`src/rtl/rmii_pkg.sv`:
```
// rtl/rmii_pkg.sv - shared types, constants and helpers for the RMII receive path
//
// Contents:
//   rx_state_e   receive FSM states
//   PRE_DIBIT    preamble dibit (2'b01)
//   SFD_DIBIT    start-of-frame-delimiter dibit (2'b11)
//   CRC_POLY     reflected CRC-32 polynomial
//   CRC_INIT     CRC-32 preset value
//   CRC_RESIDUE  register value after a frame with a correct FCS
//   crc_step_bit one bit of reflected CRC-32
//   sat_inc16    saturating 16-bit increment

package rmii_pkg;

    typedef enum logic [2:0] {
        ST_IDLE,
        ST_PREAMBLE,
        ST_DATA,
        ST_EOF,
        ST_DROP
    } rx_state_e;

    localparam logic [1:0]  PRE_DIBIT   = 2'b01;
    localparam logic [1:0]  SFD_DIBIT   = 2'b11;

    localparam logic [31:0] CRC_POLY    = 32'hEDB88320;
    localparam logic [31:0] CRC_INIT    = 32'hFFFFFFFF;
    localparam logic [31:0] CRC_RESIDUE = 32'hDEBB20E3;

    function automatic logic [31:0] crc_step_bit(input logic [31:0] c, input logic b);
        return (c >> 1) ^ ({32{c[0] ^ b}} & CRC_POLY);
    endfunction

    function automatic logic [15:0] sat_inc16(input logic [15:0] v);
        return (v == 16'hFFFF) ? v : v + 16'd1;
    endfunction

endpackage

```
`src/rtl/eth_crc32_d2.sv`:
```
// rtl/eth_crc32_d2.sv - registered reflected CRC-32 advancing one dibit per enable
//
// Ports:
//   clk    in   clock
//   rst_n  in   asynchronous active-low reset (register returns to CRC_INIT)
//   init   in   synchronous preset to CRC_INIT; wins over en
//   en     in   advance the register by one dibit
//   din    in   dibit, din[0] is the earlier bit on the wire
//   crc    out  current CRC register (no final inversion)

module eth_crc32_d2
    import rmii_pkg::*;
(
    input  logic        clk,
    input  logic        rst_n,
    input  logic        init,
    input  logic        en,
    input  logic [1:0]  din,
    output logic [31:0] crc
);

    logic [31:0] crc_d;
    logic [31:0] crc_q;

    always_comb begin
        crc_d = crc_q;
        if (init) begin
            crc_d = CRC_INIT;
        end else if (en) begin
            crc_d = crc_step_bit(crc_step_bit(crc_q, din[0]), din[1]);
        end
    end

    always_ff @(posedge clk or negedge rst_n) begin
        if (!rst_n) begin
            crc_q <= CRC_INIT;
        end else begin
            crc_q <= crc_d;
        end
    end

    assign crc = crc_q;

endmodule

```
`src/rtl/rmii_rx_mac.sv`:
```
// rtl/rmii_rx_mac.sv - 100 Mb/s RMII receive MAC front end (preamble strip, CRC/length check, FCS strip)
//
// Ports:
//   CLK50        in   50 MHz RMII reference clock
//   RST_N        in   asynchronous active-low reset
//   RMII_CRS_DV  in   carrier sense / data valid
//   RMII_RXD     in   receive dibit, LSB first within a byte
//   RMII_RX_ER   in   PHY receive error
//   rx_data      out  payload byte
//   rx_valid     out  single-cycle strobe for rx_data
//   rx_sof       out  first payload byte of a frame (with rx_valid)
//   rx_eof       out  single-cycle end-of-frame strobe
//   rx_good      out  frame status, valid with rx_eof
//   frames_ok    out  saturating good-frame count
//   frames_bad   out  saturating bad-frame count

module rmii_rx_mac
    import rmii_pkg::*;
#(
    parameter int MAX_FRAME = 1522,
    parameter int MIN_FRAME = 64
) (
    input  logic        CLK50,
    input  logic        RST_N,
    input  logic        RMII_CRS_DV,
    input  logic [1:0]  RMII_RXD,
    input  logic        RMII_RX_ER,
    output logic [7:0]  rx_data,
    output logic        rx_valid,
    output logic        rx_sof,
    output logic        rx_eof,
    output logic        rx_good,
    output logic [15:0] frames_ok,
    output logic [15:0] frames_bad
);

    localparam logic [10:0] MAX_B = 11'(MAX_FRAME);
    localparam logic [10:0] MIN_B = 11'(MIN_FRAME);

    rx_state_e   state_q, state_d;
    logic        armed_q, armed_d;
    logic        crs_prev_q, crs_prev_d;
    logic [1:0]  rxd_prev_q, rxd_prev_d;
    logic        first_q, first_d;
    logic [7:0]  sh_q, sh_d;
    logic [1:0]  dcnt_q, dcnt_d;
    logic [10:0] bcnt_q, bcnt_d;
    logic [31:0] dl_q, dl_d;
    logic        err_rx_q, err_rx_d;
    logic [7:0]  rx_data_q, rx_data_d;
    logic        rx_valid_q, rx_valid_d;
    logic        rx_sof_q, rx_sof_d;
    logic        rx_eof_q, rx_eof_d;
    logic        rx_good_q, rx_good_d;
    logic [15:0] frames_ok_q, frames_ok_d;
    logic [15:0] frames_bad_q, frames_bad_d;

    logic        crc_init;
    logic        crc_en;
    logic [31:0] crc_val;
    logic        push_prev;
    logic        push_cur;
    logic [7:0]  asm_sh;
    logic [1:0]  asm_dc;
    logic        byte_done;
    logic [7:0]  byte_val;
    logic [10:0] byte_n;
    logic        frame_good;

    // The CRC runs one dibit behind the wire: a dibit is folded in on the
    // edge after it was sampled, once its CRS_DV (or the following one) has
    // confirmed it as frame data. This keeps it at one dibit per cycle even
    // when a deferred low-CRS_DV dibit is released together with the next one.
    eth_crc32_d2 u_crc (
        .clk   (CLK50),
        .rst_n (RST_N),
        .init  (crc_init),
        .en    (crc_en),
        .din   (rxd_prev_q),
        .crc   (crc_val)
    );

    always_comb begin
        state_d      = state_q;
        armed_d      = armed_q;
        crs_prev_d   = RMII_CRS_DV;
        rxd_prev_d   = RMII_RXD;
        first_d      = 1'b0;
        sh_d         = sh_q;
        dcnt_d       = dcnt_q;
        bcnt_d       = bcnt_q;
        dl_d         = dl_q;
        err_rx_d     = err_rx_q;
        rx_data_d    = rx_data_q;
        rx_valid_d   = 1'b0;
        rx_sof_d     = 1'b0;
        rx_eof_d     = 1'b0;
        rx_good_d    = 1'b0;
        frames_ok_d  = frames_ok_q;
        frames_bad_d = frames_bad_q;
        crc_init     = 1'b0;
        crc_en       = 1'b0;
        push_prev    = 1'b0;
        push_cur     = 1'b0;
        asm_sh       = sh_q;
        asm_dc       = dcnt_q;
        byte_done    = 1'b0;
        byte_val     = 8'h00;
        byte_n       = bcnt_q + 11'd1;
        frame_good   = 1'b0;

        case (state_q)
            ST_IDLE: begin
                if (!RMII_CRS_DV) begin
                    armed_d = 1'b1;
                end else if (armed_q && (RMII_RXD == PRE_DIBIT)) begin
                    state_d = ST_PREAMBLE;
                end
            end

            ST_PREAMBLE: begin
                if (!RMII_CRS_DV) begin
                    state_d = ST_IDLE;
                    armed_d = 1'b1;
                end else if (RMII_RXD == SFD_DIBIT) begin
                    state_d  = ST_DATA;
                    first_d  = 1'b1;
                    dcnt_d   = 2'd0;
                    bcnt_d   = 11'd0;
                    err_rx_d = 1'b0;
                    crc_init = 1'b1;
                end else if (RMII_RXD == 2'b10) begin
                    state_d = ST_DROP;
                end
            end

            ST_DATA: begin
                err_rx_d = err_rx_q | RMII_RX_ER;
                // rxd_prev_q still holds the SFD dibit on the first DATA edge
                crc_en   = !first_q && (crs_prev_q || RMII_CRS_DV);

                if (!RMII_CRS_DV && !crs_prev_q) begin
                    // Second consecutive low: both low-CRS_DV dibits are dropped.
                    frame_good = (dcnt_q == 2'd0) && (bcnt_q >= MIN_B) && (bcnt_q <= MAX_B) &&
                                 !(err_rx_q || RMII_RX_ER) && (crc_val == CRC_RESIDUE);
                    rx_eof_d  = 1'b1;
                    rx_good_d = frame_good;
                    if (frame_good) begin
                        frames_ok_d = sat_inc16(frames_ok_q);
                    end else begin
                        frames_bad_d = sat_inc16(frames_bad_q);
                    end
                    state_d = ST_EOF;
                end else if (RMII_CRS_DV) begin
                    // A dibit sampled with CRS_DV low is only assembled once the
                    // next sample shows carrier again.
                    push_prev = !crs_prev_q;
                    push_cur  = 1'b1;
                end

                if (push_prev) begin
                    asm_sh = {rxd_prev_q, asm_sh[7:2]};
                    if (asm_dc == 2'd3) begin
                        byte_done = 1'b1;
                        byte_val  = asm_sh;
                    end
                    asm_dc = asm_dc + 2'd1;
                end
                if (push_cur) begin
                    asm_sh = {RMII_RXD, asm_sh[7:2]};
                    if (asm_dc == 2'd3) begin
                        byte_done = 1'b1;
                        byte_val  = asm_sh;
                    end
                    asm_dc = asm_dc + 2'd1;
                end
                sh_d   = asm_sh;
                dcnt_d = asm_dc;

                if (byte_done) begin
                    if (byte_n > MAX_B) begin
                        rx_eof_d     = 1'b1;
                        rx_good_d    = 1'b0;
                        frames_bad_d = sat_inc16(frames_bad_q);
                        state_d      = ST_DROP;
                    end else begin
                        bcnt_d = byte_n;
                        // Four-byte delay line: the oldest byte leaves only when a
                        // fifth arrives, so the trailing FCS is never emitted.
                        dl_d   = {byte_val, dl_q[31:8]};
                        if (byte_n >= 11'd5) begin
                            rx_valid_d = 1'b1;
                            rx_data_d  = dl_q[7:0];
                            rx_sof_d   = (byte_n == 11'd5);
                        end
                    end
                end
            end

            ST_EOF: begin
                state_d = ST_IDLE;
            end

            ST_DROP: begin
                if (!RMII_CRS_DV && !crs_prev_q) begin
                    state_d = ST_IDLE;
                    armed_d = 1'b1;
                end
            end

            default: begin
                state_d = ST_IDLE;
            end
        endcase
    end

    always_ff @(posedge CLK50 or negedge RST_N) begin
        if (!RST_N) begin
            state_q      <= ST_IDLE;
            armed_q      <= 1'b0;
            crs_prev_q   <= 1'b0;
            rxd_prev_q   <= 2'b00;
            first_q      <= 1'b0;
            sh_q         <= 8'h00;
            dcnt_q       <= 2'd0;
            bcnt_q       <= 11'd0;
            dl_q         <= 32'h0;
            err_rx_q     <= 1'b0;
            rx_data_q    <= 8'h00;
            rx_valid_q   <= 1'b0;
            rx_sof_q     <= 1'b0;
            rx_eof_q     <= 1'b0;
            rx_good_q    <= 1'b0;
            frames_ok_q  <= 16'h0;
            frames_bad_q <= 16'h0;
        end else begin
            state_q      <= state_d;
            armed_q      <= armed_d;
            crs_prev_q   <= crs_prev_d;
            rxd_prev_q   <= rxd_prev_d;
            first_q      <= first_d;
            sh_q         <= sh_d;
            dcnt_q       <= dcnt_d;
            bcnt_q       <= bcnt_d;
            dl_q         <= dl_d;
            err_rx_q     <= err_rx_d;
            rx_data_q    <= rx_data_d;
            rx_valid_q   <= rx_valid_d;
            rx_sof_q     <= rx_sof_d;
            rx_eof_q     <= rx_eof_d;
            rx_good_q    <= rx_good_d;
            frames_ok_q  <= frames_ok_d;
            frames_bad_q <= frames_bad_d;
        end
    end

    assign rx_data    = rx_data_q;
    assign rx_valid   = rx_valid_q;
    assign rx_sof     = rx_sof_q;
    assign rx_eof     = rx_eof_q;
    assign rx_good    = rx_good_q;
    assign frames_ok  = frames_ok_q;
    assign frames_bad = frames_bad_q;

endmodule

```
`config.mk`:
```
export PLATFORM = asap7
export DESIGN_NAME = rmii_rx_mac
export DESIGN_NICKNAME = d
export VERILOG_FILES = /design/src/rtl/rmii_pkg.sv /design/src/rtl/eth_crc32_d2.sv /design/src/rtl/rmii_rx_mac.sv
export SDC_FILE = /design/constraint.sdc
export NUM_CORES = 1
export LEC_CHECK = 0
export ABC_AREA = 1
export BUFFER_PORTS_ARGS = -buffer_cell BUFx2_ASAP7_75t_R
export CAP_MARGIN = 20
export CORE_ASPECT_RATIO = 0.6
export CORE_MARGIN = 1
export CORE_UTILIZATION = 66
export CORNER = TC
export CTS_CLUSTER_DIAMETER = 5
export CTS_CLUSTER_SIZE = 40
export DETAILED_ROUTE_END_ITERATION = 8
export PLACE_DENSITY = 0.89
export SETUP_SLACK_MARGIN = 10.0
export SLEW_MARGIN = 20
export SYNTH_ARGS = -nofsm -noshare
export SYNTH_HDL_FRONTEND = slang
export SYNTH_SLANG_ARGS = --single-unit
```
`constraint.sdc`:
```
# times in ps, capacitances in fF
create_clock -name CLK50 -period 547 [get_ports CLK50]
set_input_delay 109.4 -clock CLK50 [delete_from_list [all_inputs] [get_ports CLK50]]
set_output_delay 109.4 -clock CLK50 [all_outputs]
set_load 2 [all_outputs]
```
# Word-level counts from Yosys, hierarchy flattened
# Cells that the tools add are included.
[totals]
reg_bits = 136
inputBits = 6
elab_cells = 152
[classes]
n_addsub = 5
n_lt_le_gt_ge = 4
eq_ne = 21
n_mux = 71
bitwise = 7
reduce_logical = 26
[op_table]
columns = ["op", "n"]
rows = [
  ["2-to-1 mux 16 bit", 5],
  ["2-to-1 mux 32 bit", 2],
  ["XOR 31 x 32 -> 32 bit", 2],
  ["2-to-1 mux 8 bit", 6],
  ["2-to-1 mux 11 bit", 4],
  ["2-to-1 mux 1 bit", 35],
  ["adder 16 x 1 -> 16 bit, second input constant", 2],
  ["== test 16 bit, second input constant", 2],
  ["== test 32 bit, second input constant", 1],
  ["2-to-1 mux 3 bit", 9],
  ["case mux 11 bit (2 select lines)", 1],
  ["inequality test 2 bit, second input constant", 8],
  ["case mux 3 bit (4 select lines)", 1],
  ["AND reduction 4 bit", 3],
  ["adder 11 x 1 -> 11 bit, second input constant", 1],
  ["== test 11 x 3 -> 1 bit, second input constant", 1],
  [">= comparator 11 x 3 -> 1 bit, second input constant", 1],
  [">= comparator 11 x 7 -> 1 bit, second input constant", 1],
  ["greater-than comparator 11 bit, second input constant", 1],
  ["less-or-equal comparator 11 bit, second input constant", 1],
  ["2-to-1 mux 2 bit", 5],
  ["AND reduction 3 bit", 3],
  ["== test 2 bit, second input constant", 4],
  ["logical AND 1 bit", 7],
  ["other kinds (18)", 28],
]

# Logic depth before layout (Yosys ltp)
# Gate-level depths: netlist of run 1.
[depth]
depth_word = 12
depth_mapped = 13

# Cells and area by module
# A second synthesis of run 1 with hierarchy kept.
[unflattened]
hier_cells = 826
area_unflattened_um2 = 114.905
[by_module_without_submodules]
columns = ["mod", "n_inst", "cells_each", "area_each_um2", "seq_area_each_um2"]
rows = [
  ["rmii_rx_mac", 1, 677, 91.285, 39.424],
  ["eth_crc32_d2", 1, 149, 23.620, 12.131],
]

# Least setup slack after synthesis of run 1
# Ideal clock, no wire load.
[synth_timing]
kind = "input to register"
start = "in RMII_CRS_DV"
end = "reg rx_sof_q (netlist: rx_sof)"
t_arrival_ps = 350.0
required_time_ps = 524.5
setup_slack_ps = 174.5
stages = 11
n_path_buf = 2
cell_sequence = "INVx2 -> AO21x1 -> INVx1 -> OA21x2 -> AND2x2 -> INVx1 -> AO21x1 -> BUFx6f -> INVx4 -> BUFx3 -> AND4x1"
[synth_between]
elab_chain_len = 12
elab_cells_between_ends = 17
[synth_lines]
columns = ["item", "line_no", "text"]
rows = [
  ["start: declaration", "rmii_rx_mac.sv:25", "input logic RMII_CRS_DV,"],
  ["zero test 1 bit", "rmii_rx_mac.sv:142", "if (!RMII_CRS_DV && !crs_prev_q) begin"],
  ["logical AND 1 bit", "rmii_rx_mac.sv:142", ""],
  ["2-to-1 mux 1 bit", "rmii_rx_mac.sv:142", ""],
  ["2-to-1 mux 1 bit", "rmii_rx_mac.sv:112", "case (state_q)"],
  ["2-to-1 mux 2 bit", "rmii_rx_mac.sv:161", "if (push_prev) begin"],
  ["2-to-1 mux 2 bit", "rmii_rx_mac.sv:112", ""],
  ["== test 2 bit", "rmii_rx_mac.sv:171", "if (asm_dc == 2'd3) begin"],
  ["2-to-1 mux 1 bit", "rmii_rx_mac.sv:171", ""],
  ["2-to-1 mux 1 bit (*)", "rmii_rx_mac.sv:169", "if (push_cur) begin"],
  ["2-to-1 mux 1 bit (*)", "rmii_rx_mac.sv:112", ""],
  ["2-to-1 mux 1 bit (*)", "rmii_rx_mac.sv:180", "if (byte_done) begin"],
  ["2-to-1 mux 1 bit (*)", "rmii_rx_mac.sv:112", ""],
  ["via rx_sof_d", "rmii_rx_mac.sv:52", "logic rx_sof_q, rx_sof_d;"],
  ["end signal: assignment", "rmii_rx_mac.sv:249", "rx_sof_q <= rx_sof_d;"],
  ["end: declaration", "rmii_rx_mac.sv:52", ""],
]
# Mark *: on every way through the listed nets, which the timed path passes. The rest lies on a longest branch. The select of a mux whose other input is x is not followed.
# A chain may end at the register's enable or synchronous reset.

# Worst setup path in the final report of run 1
[layout_timing]
start = "reg bcnt_q[0]"
end = "reg rx_data_q[7] (netlist: rx_data[7])"
[layout_between]
elab_chain_len = 4
elab_cells_between_ends = 5
[layout_lines]
columns = ["item", "line_no", "text"]
rows = [
  ["start: declaration", "rmii_rx_mac.sv:47", "logic [10:0] bcnt_q, bcnt_d;"],
  ["start signal: assignment", "rmii_rx_mac.sv:244", "bcnt_q <= bcnt_d;"],
  ["adder 11 x 1 -> 11 bit (*)", "rmii_rx_mac.sv:109", "byte_n = bcnt_q + 11'd1;"],
  ["greater-than comparator 11 bit", "rmii_rx_mac.sv:181", "if (byte_n > MAX_B) begin"],
  ["inverter 1 bit (no source line)", "-", ""],
  ["AND reduction 4 bit (no source line) (*)", "-", ""],
  ["end signal: assignment", "rmii_rx_mac.sv:247", "rx_data_q <= rx_data_d;"],
  ["end: declaration", "rmii_rx_mac.sv:50", "logic [7:0] rx_data_q, rx_data_d;"],
]
# Mark *: on every way between the ends. The rest lies on a longest branch, timed or not.

==> results of run 1 <==
==> cell type report <==
cell class | instances | area share [%]
flip-flops and latches | 136 | 39.6
repair buffers | 55 | 3.21
tie cells | 136 | 4.57
clock buffers | 22 | 3.07
inverters | 123 | 4.23
multi-input cells | 516 | 43.1
well taps | 74 | 1.66
clock inverters | 10 | 0.638
==> cells in the final DEF, fill, tap and decap left out, types with 5 or more instances in the layout <==
cell type and count:
INVx1 116, AOI21x1 9, AND2x2 28, INVx3 6, AND3x1 30, NAND3x1 19
NOR2x1 77, TIEHIx1 136, OR3x1 23, INVx2 6, XOR2x2 49, OA21x2 7
OAI21x1 38, BUFx10 18, AOI22x1 33, NOR3x1 9, BUFx3 5, AND4x1 7
DFFASRHQNx1 136, AO21x1 62, OR4x1 7, BUFx2 51, NAND2x1 88, AO32x1 10
==> layer usage <==
layer | track usage, % | vias up
M3 | 18.8 | 532
M4 | 3.09 | 48
M1 | - | 2834
M5 | 2.74 | 0
M7 | 0 | -
M2 | 29.8 | 4168
M6 | 0 | 0
==> critical path: cells and delay by family, from the launching register on <==
| family | cells | cell delay [ps] |
|---|---|---|
| DFF | 1 | 94 |
| buffers and inverters | 1 | 53 |
| xor gates and xnor gates | 1 | 47 |
| and+or+nand+nor | 7 | 173 |
| AOI/OAI and AO/OA | 1 | 42 |
==> per-stage QoR <==
| stage | cells | setup WS, ps | total power [mW] | hold slack (ps) |
|---|---|---|---|---|
| after floorplan | 942 | 175 | 0.929 | 53.4 |
| after global placement | 1040 | 105 | 0.983 | 55.4 |
| after detailed placement | 1040 | 95.9 | 0.992 | 55.8 |
| after CTS | 1072 | 128 | 1.27 | 27.8 |
| after global routing | 1072 | 109 | 1.31 | 25.1 |
| final | 1072 | 123 | 1.27 | 31.0 |
==> state kept, by name (all words and copies together) (netlist names), 3 cells and up <==
| register | count |
|---|---|
| u_crc.crc | 32 |
| bcnt_q | 11 |
| rx_data | 8 |
| frames_ok | 16 |
| dl_q | 32 |
| state_q | 3 |
| frames_bad | 16 |
| sh_q | 6 |
==> power groups by stage <==
| stage | clock, mW | sequential (mW) | combinational, mW |
|---|---|---|---|
| CTS | 0.280 | 0.497 | 0.494 |
| detailed placement | 0 | 0.501 | 0.491 |
| finish | 0.278 | 0.498 | 0.495 |
| global route | 0.290 | 0.504 | 0.518 |
| floorplan | 0 | 0.477 | 0.452 |
| global placement | 0 | 0.500 | 0.482 |
==> kinds of logic after synthesis <==
logic type	count (synthesis)	synth area share, %
xor+xnor	50	6.91
flops	136	44.4
simple gates	304	25.9
other cells	1	0.0377
buf+inv	154	7.18
compound gates	162	15.5
==> how the worst max path moves through the flow <==
stage / end / start
after CTS: rx_data[7] / bcnt_q[0]
after global placement: rx_sof / RMII_CRS_DV
after floorplan: rx_sof / RMII_CRS_DV
final: rx_data[7] / bcnt_q[0]
after global routing: rx_data[6] / bcnt_q[0]
after detailed placement: rx_sof / RMII_CRS_DV
==> impl_metrics.env, run 1 <==
export IMPL_status="complete, no violations"
export IMPL_worstMarginPinSlew_ps=239
export IMPL_arrival_ps=501
export IMPL_wl_m4_um=269
export IMPL_routabilityCongestion=0.575
export IMPL_synthTopCellsByArea="DFFASRHQNx1 44%, XOR2x2 6.8%, NAND2x1 6.6%"
export IMPL_areaGrowthSynthToFinish_pct=12.3
export IMPL_cpMaxStageDelayCell="DFFASRHQNx1"
export IMPL_post_cts_setup_buffers=0
export IMPL_std_cell_rows=37
export IMPL_power_density_nw_per_um2=9760
export IMPL_wl_m2_um=804
export IMPL_fin_crit_ps=424
export IMPL_grt_use_total_pct=10.9
export IMPL_ys_seq_elements=136
export IMPL_cp_end_kind="register"
export IMPL_r2r_end="rx_data[7]"
export IMPL_worstSetupPathType="reg -> reg"
export IMPL_fp_dieW_um=19.1
export IMPL_cts_resized=0
export IMPL_hold_path_class="in -> reg"
export IMPL_die_height_um=12.3
export IMPL_grt_pass1_wl_um=3300
export IMPL_portBuffers=49
export IMPL_synthFlopType="DFFASRHQNx1"
export IMPL_seq_area_um2=51.6
export IMPL_fin_util_pct=76.4
export IMPL_final_hold_viol_count=0
export IMPL_first_global_vias=6561
export IMPL_rsz0062_at_grt="false"
export IMPL_yosysMostFrequentCell="DFFASRHQNx1"
export IMPL_vias_per_cell=7.07
export IMPL_grt_ovfl_total=0
export IMPL_cts_hold_buf=0
export IMPL_p_leak_nw=93.1
export IMPL_core_area_um2=170
export IMPL_cp_slowest_stage_delay_ps=94
export IMPL_fmax_mhz=2360
export IMPL_n_antenna_cell=0
export IMPL_rr_worst_depth=10
export IMPL_drive_gt1_share_pct=19.3
export IMPL_min_delay_start="RMII_RXD[0]"
export IMPL_multi_input_area_um2=56.1
export IMPL_fp_dieArea_um2=235
export IMPL_synth_cells=807
export IMPL_clkTransAtPathRegs_ps=16
export IMPL_clkPwrFrac_pct=21.9
export IMPL_clockBufferDepth=2
export IMPL_h_tree_depth=4
export IMPL_cts_made_buffers=17
export IMPL_drc=0
export IMPL_cp_required_ps=624
export IMPL_sw_frac_of_total_pct=39.5
export IMPL_r2r_start="bcnt_q[0]"
export IMPL_synth_cell_types=36
export IMPL_syn_area_per_cell_um2=0.144
export IMPL_power_internal_mw=0.769
export IMPL_drt_initial_drc_count=302
export IMPL_async_reset_ff_share_pct=100
export IMPL_min_to="rxd_prev_q[0]"
export IMPL_power_frac_seq_pct=39.2
export IMPL_worstPathMaxFanout=42
export IMPL_ant_nets=0
export IMPL_yosysTopAreaCellShare_pct=44.4
export IMPL_peakVddDrop_v=0.00372
export IMPL_ys_seq_area_share_pct=44.4
export IMPL_clock_skew_ps=5.83
export IMPL_cts_sinks=136
export IMPL_ios=50
export IMPL_wl_per_cell_um=1.87
export IMPL_syn_area_um2=116
export IMPL_p_sw_mw=0.503
export IMPL_dr_pass1_iters=4
export IMPL_fin_area_um2=130
export IMPL_final_setup_viol_count=0
export IMPL_start_util_pct=68.1
export IMPL_clock_root_buffer="BUFx4"
export IMPL_maxCapViolCount=0
export IMPL_tns_ps=0
export IMPL_yosysWarnings=1
export IMPL_grt_max_degree=79
export IMPL_hpwl_um=1450
export IMPL_synth_top_area_cell="DFFASRHQNx1"
export IMPL_cp_cell_sequence="NOR2x2 -> NAND2x2 -> NOR2x2 -> NAND2x1 -> NOR2x1 -> XOR2x2 -> AO21x1 -> INVx4 -> NAND3x1 -> NAND2x1"
export IMPL_start_kind="register"
export IMPL_combPwrFrac_pct=38.9
export IMPL_via_count=7582
export IMPL_holdPathStages=1
export IMPL_top_layer="M5"
export IMPL_nFillCells=830
export IMPL_cts_tree="done"
export IMPL_clk_latency_ps=86
export IMPL_dr_wl_m3_um=890
export IMPL_final_net_count=991
export IMPL_fin_crit_sh_pct=77.5
export IMPL_maxSlewViolCount=0
export IMPL_placed_cell_area_um2=125
export IMPL_netlist_top_cells_count="136 x DFFASRHQNx1, 116 x INVx1, 88 x NAND2x1"
export IMPL_max_slew_margin_rel_pct=25.3
export IMPL_regToRegSetupSlack_ps=123
export IMPL_wl_um=2000
Power figures use the tool's default switching activity.
==> inputs of run 2 (changes only) <==
Settings changed: CORE_UTILIZATION 66 to 62, PLACE_DENSITY 0.89 to 0.85.
Clock period 547 ps to 400 ps, I/O delays scaled along.
==> impl_metrics.env, run 2 (same netlist as run 1, synthesis figures left out) <==
export IMPL_status="complete, no violations"
export IMPL_cts_made_buffers=17
export IMPL_fmax_mhz=2620
export IMPL_wl_m4_um=259
export IMPL_maxCapViolCount=0
export IMPL_cts_sinks=136
export IMPL_areaGrowthSynthToFinish_pct=15.8
export IMPL_hold_path_class="in -> async"
export IMPL_max_slew_margin_rel_pct=54.0
export IMPL_final_hold_viol_count=0
export IMPL_start_kind="register"
export IMPL_clock_skew_ps=6.62
export IMPL_start_util_pct=64.2
export IMPL_grt_pass1_wl_um=3370
export IMPL_dr_pass1_iters=4
export IMPL_power_density_nw_per_um2=13300
export IMPL_ant_nets=0
export IMPL_cts_tree="done"
export IMPL_cp_cell_sequence="NOR3x2 -> NAND2x1 -> NOR2x1 -> XOR2x2 -> OAI21x1 -> AO21x2 -> BUFx4 -> AND2x2 -> AOI21x1"
export IMPL_drive_gt1_share_pct=22.2
export IMPL_cpMaxStageDelayCell="DFFASRHQNx1"
export IMPL_worstSetupPathType="reg -> reg"
export IMPL_fin_area_um2=134
export IMPL_n_antenna_cell=0
export IMPL_clk_latency_ps=86
export IMPL_wl_m2_um=838
export IMPL_placed_cell_area_um2=128
export IMPL_grt_max_degree=46
export IMPL_fin_util_pct=74.4
export IMPL_grt_ovfl_total=0
export IMPL_peakVddDrop_v=0.00478
export IMPL_drc=0
export IMPL_routabilityCongestion=0.574
export IMPL_arrival_ps=446
export IMPL_fin_crit_ps=382
export IMPL_clockBufferDepth=2
export IMPL_dr_wl_m3_um=895
export IMPL_clock_root_buffer="BUFx4"
export IMPL_regToRegSetupSlack_ps=18
export IMPL_final_net_count=1027
export IMPL_fin_crit_sh_pct=95.4
export IMPL_ios=50
export IMPL_core_area_um2=181
export IMPL_nFillCells=877
export IMPL_fp_dieW_um=19.7
export IMPL_p_leak_nw=99.5
export IMPL_layout_common_cells="136 x DFFASRHQNx1, 136 x TIEHIx1, 116 x INVx1"
export IMPL_fp_dieArea_um2=248
export IMPL_wl_per_cell_um=1.83
export IMPL_cp_slowest_stage_delay_ps=78
export IMPL_cp_required_ps=464
export IMPL_via_count=7777
export IMPL_std_cell_rows=38
export IMPL_hpwl_um=1500
export IMPL_first_global_vias=6849
export IMPL_drt_initial_drc_count=335
export IMPL_worstPathMaxFanout=25
export IMPL_wl_um=2030
export IMPL_portBuffers=49
export IMPL_rsz0062_at_grt="false"
export IMPL_cp_end_kind="register"
export IMPL_fin_ws_ps=18.3
export IMPL_final_setup_viol_count=0
export IMPL_worst_hold_slack_ps=15.6
export IMPL_dpl_worst_slack_ps=-0.0480
export IMPL_die_height_um=12.6
export IMPL_maxSlewViolCount=0
export IMPL_worstMarginPinSlew_ps=147
export IMPL_h_tree_depth=4
export IMPL_vias_per_cell=7.01
export IMPL_clkTransAtPathRegs_ps=17
export IMPL_grt_use_total_pct=10.3
[run 2: changes by cell type in the layout (fill, tap and decap cells not counted)]
cell / delta
AO21x1: -1
AO21x2: +1
BUFx10: -2
BUFx2: -1
BUFx3: +28
BUFx4: +1
BUFx6f: +5
CKINVDCx5p33: +2
CKINVDCx6p67: +1
INVx3: -1
INVx4: +1
INVx5: -1
INVx6: +3
[run 2: stage by stage]
| stage | setup TNS (ps) | power [mW] | std cells |
|---|---|---|---|
| after floorplan | 0 | 1.27 | 942 |
| after global placement | 0 | 1.37 | 1066 |
| after detailed placement | -0.0480 | 1.38 | 1066 |
| after CTS | 0 | 1.78 | 1106 |
| after global routing | 0 | 1.84 | 1110 |
| final | 0 | 1.78 | 1110 |
[run 2: final cells by class]
type                    instances  area (um^2)  area share [%]
clock buffers                  17         3.37            2.51
clock inverters                15         2.08            1.55
inverters                     123         5.51            4.10
multi-input cells             516         56.1            41.8
flip-flops and latches        136         51.6            38.4
well taps                      76         2.22            1.65
tie cells                     136         5.95            4.43
repair buffers                 91         7.61            5.66
[run 2: path summary, 6_finish.rpt]
kind | from | endpoint | cells past startpoint
max in group asynchronous | RST_N | rx_valid | 2
max reg2reg | bcnt_q[2] | dl_q[23] | 9
min in group CLK50 | RMII_RXD[0] | rxd_prev_q[0] | 2
min reg2reg | dl_q[22] | dl_q[22] | 1
max | bcnt_q[2] | dl_q[23] | 9
min | RST_N | frames_bad[3] | 1
[run 2: worst max-delay path, delay by kind of cell (launching register included)]
| family | cells | cell delay [ps] |
|---|---|---|
| simple gates | 4 | 114 |
| xor+xnor | 1 | 40 |
| flops | 1 | 78 |
| buf+inv | 1 | 50 |
| compound gates | 3 | 75 |
[run 2: repair_timing]
item | in CTS | in global routing
setup buffers | 6 | 4
pin swaps | 0 | 0
setup endpoints to repair | 34 | 22
hold endpoints to repair | 2 | 0
hold buffers | 2 | 0
resized for setup | 1 | 1
[run 2: where the power goes]
group | internal (mW) | switching [mW]
Sequential | 0.525 | 0.135
Clock | 0.196 | 0.185
Combinational | 0.349 | 0.394
Total | 1.07 | 0.714
[run 2: per-layer routing]
metal  track usage (%)  part of all wire, %  vias to the layer above
M3                17.6                   44                      553
M5                2.26                  1.7                        0
M2                28.4                   41                     4261
M7                   0                    0                        -
M6                   0                    0                        0
M1                   -                    -                     2907
M4                3.03                   13                       56
==> inputs of run 3 (changes only) <==
==> constraint.sdc (replaced) <==
# times in ps, capacitances in fF
create_clock -name CLK50 -period 400 [get_ports CLK50]
set_input_delay 20 -clock CLK50 [delete_from_list [all_inputs] [get_ports CLK50]]
set_output_delay 20 -clock CLK50 [all_outputs]
set_load 2 [all_outputs]
==> impl_metrics.env, run 3 (same netlist as run 1, synthesis figures left out) <==
export IMPL_worstPathMaxFanout=25
export IMPL_grt_pass1_wl_um=3450
export IMPL_drc=0
export IMPL_seq_area_um2=51.6
export IMPL_wl_um=2130
export IMPL_worstSetupPathType="reg -> reg"
export IMPL_multi_input_area_um2=56.3
export IMPL_first_global_vias=6909
export IMPL_final_hold_viol_count=0
export IMPL_dp_cells=1060
export IMPL_clock_skew_ps=6.30
export IMPL_start_util_pct=64.2
export IMPL_start_kind="register"
export IMPL_hold_path_class="in -> reg"
export IMPL_areaGrowthSynthToFinish_pct=16.5
export IMPL_cp_cell_sequence="INVx2 -> NAND2x2 -> NOR2x2 -> NAND2x1 -> NOR2x1 -> XOR2x2 -> AO21x2 -> BUFx4f -> OAI21x1 -> NAND2x1"
export IMPL_use_m4_pct=3.33
export IMPL_fin_crit_sh_pct=96.3
export IMPL_worstMarginPinSlew_ps=131
export IMPL_cp_common_cell="NAND2x1"
export IMPL_p_leak_nw=102
export IMPL_portBuffers=49
export IMPL_wl_per_cell_um=1.90
export IMPL_core_area_um2=181
export IMPL_cts_tree="done"
export IMPL_nFillCells=877
export IMPL_regToRegSetupSlack_ps=15
export IMPL_final_cell_count_no_fill=1122
export IMPL_final_net_count=1039
export IMPL_ant_nets=0
export IMPL_dpl_worst_slack_ps=-7.97
export IMPL_cp_slowest_stage_delay_ps=81
export IMPL_top_usage_layer="M2"
export IMPL_fp_dieW_um=19.7
export IMPL_die_height_um=12.6
export IMPL_fp_dieArea_um2=248
export IMPL_maxSlewViolCount=0
export IMPL_total_power_mw=1.79
export IMPL_clkTransAtPathRegs_ps=17
export IMPL_arrival_ps=449
export IMPL_cp_required_ps=464
export IMPL_rsz0062_at_grt="true"
export IMPL_cp_end_kind="register"
export IMPL_grt_max_degree=41
export IMPL_use_m2_pct=28.3
export IMPL_worst_hold_slack_ps=1.37
export IMPL_layout_common_cells="136 x DFFASRHQNx1, 136 x TIEHIx1, 116 x INVx1"
export IMPL_hpwl_um=1500
export IMPL_grt_m3_usage_pct=18.9
export IMPL_cts_made_buffers=17
export IMPL_clock_root_buffer="BUFx4"
export IMPL_power_density_nw_per_um2=13200
export IMPL_status="complete, no violations"
export IMPL_routabilityCongestion=0.564
export IMPL_cts_sinks=136
export IMPL_h_tree_depth=4
export IMPL_clk_latency_ps=86
export IMPL_via_count=7884
export IMPL_dr_pass1_iters=4
export IMPL_grt_ovfl_total=0
export IMPL_fin_ws_ps=14.8
export IMPL_std_cell_rows=38
export IMPL_drt_initial_drc_count=235
export IMPL_grt_use_total_pct=10.7
export IMPL_cpMaxStageDelayCell="DFFASRHQNx1"
export IMPL_final_setup_viol_count=0
export IMPL_vias_per_cell=7.03
export IMPL_fmax_mhz=2600
export IMPL_tns_ps=0
export IMPL_n_antenna_cell=0
export IMPL_peakVddDrop_v=0.00467
export IMPL_ios=50
export IMPL_fin_crit_ps=385
export IMPL_max_slew_margin_rel_pct=59.2
export IMPL_drive_gt1_share_pct=23.2
export IMPL_clockBufferDepth=2
export IMPL_maxCapViolCount=0
## run 3: critical path: cells and delay by family, from the launching register on
family                 cells  cell delay, ps
XOR/XNOR                   1              44
flip-flops                 1              81
AND/OR/NAND/NOR            5              98
buffers and inverters      2              71
AO/OA/AOI/OAI              2              57
## run 3: per-stage QoR
step	area, um^2	utilization [%]
finish	135	74.8
global route	135	74.8
CTS	134	74.3
detailed placement	127	70.5
global placement	127	70.5
floorplan	122	-
## run 3: routing by layer
metal  part of all wire [%]  routed length (um)
M2                       39                 827
M3                       45                 968
M4                       14                 295
M5                      2.0                  43
M6                        0                   0
M7                        0                   0
## run 3: layout make-up
| class | instances | share of cell area (%) |
|---|---|---|
| clock buffer | 19 | 2.77 |
| inverter | 123 | 4.08 |
| multi-input combinational | 517 | 41.7 |
| tie | 136 | 4.40 |
| clock inverter | 13 | 0.863 |
| tap | 76 | 1.64 |
| sequential | 136 | 38.1 |
| timing repair buffer | 102 | 6.42 |
## run 3: path summary, 6_finish.rpt
path | from | endpoint | cells after the start
hold / removal | RMII_RX_ER | err_rx_q | 5
hold reg to reg | armed_q | armed_q | 1
setup / recovery | bcnt_q[2] | rx_data[2] | 10
setup reg to reg | bcnt_q[2] | rx_data[2] | 10
min in group asynchronous | RST_N | u_crc.crc[23] | 4
max in group asynchronous | RST_N | frames_ok[3] | 5
## run 3: timing repair
item / in CTS / in global routing
hold buffers: 16 / 0
hold endpoints to repair: 73 / 0
setup buffers: 7 / 6
pin swaps: 2 / 1
gates cloned: 0 / 1
resized for setup: 2 / 5
endpoints found under the setup margin: 40 / 53
## run 3: power by group
group	internal (mW)	total, mW	switching, mW
sequential	0.525	0.662	0.137
combinational	0.346	0.741	0.395
clock	0.209	0.387	0.177
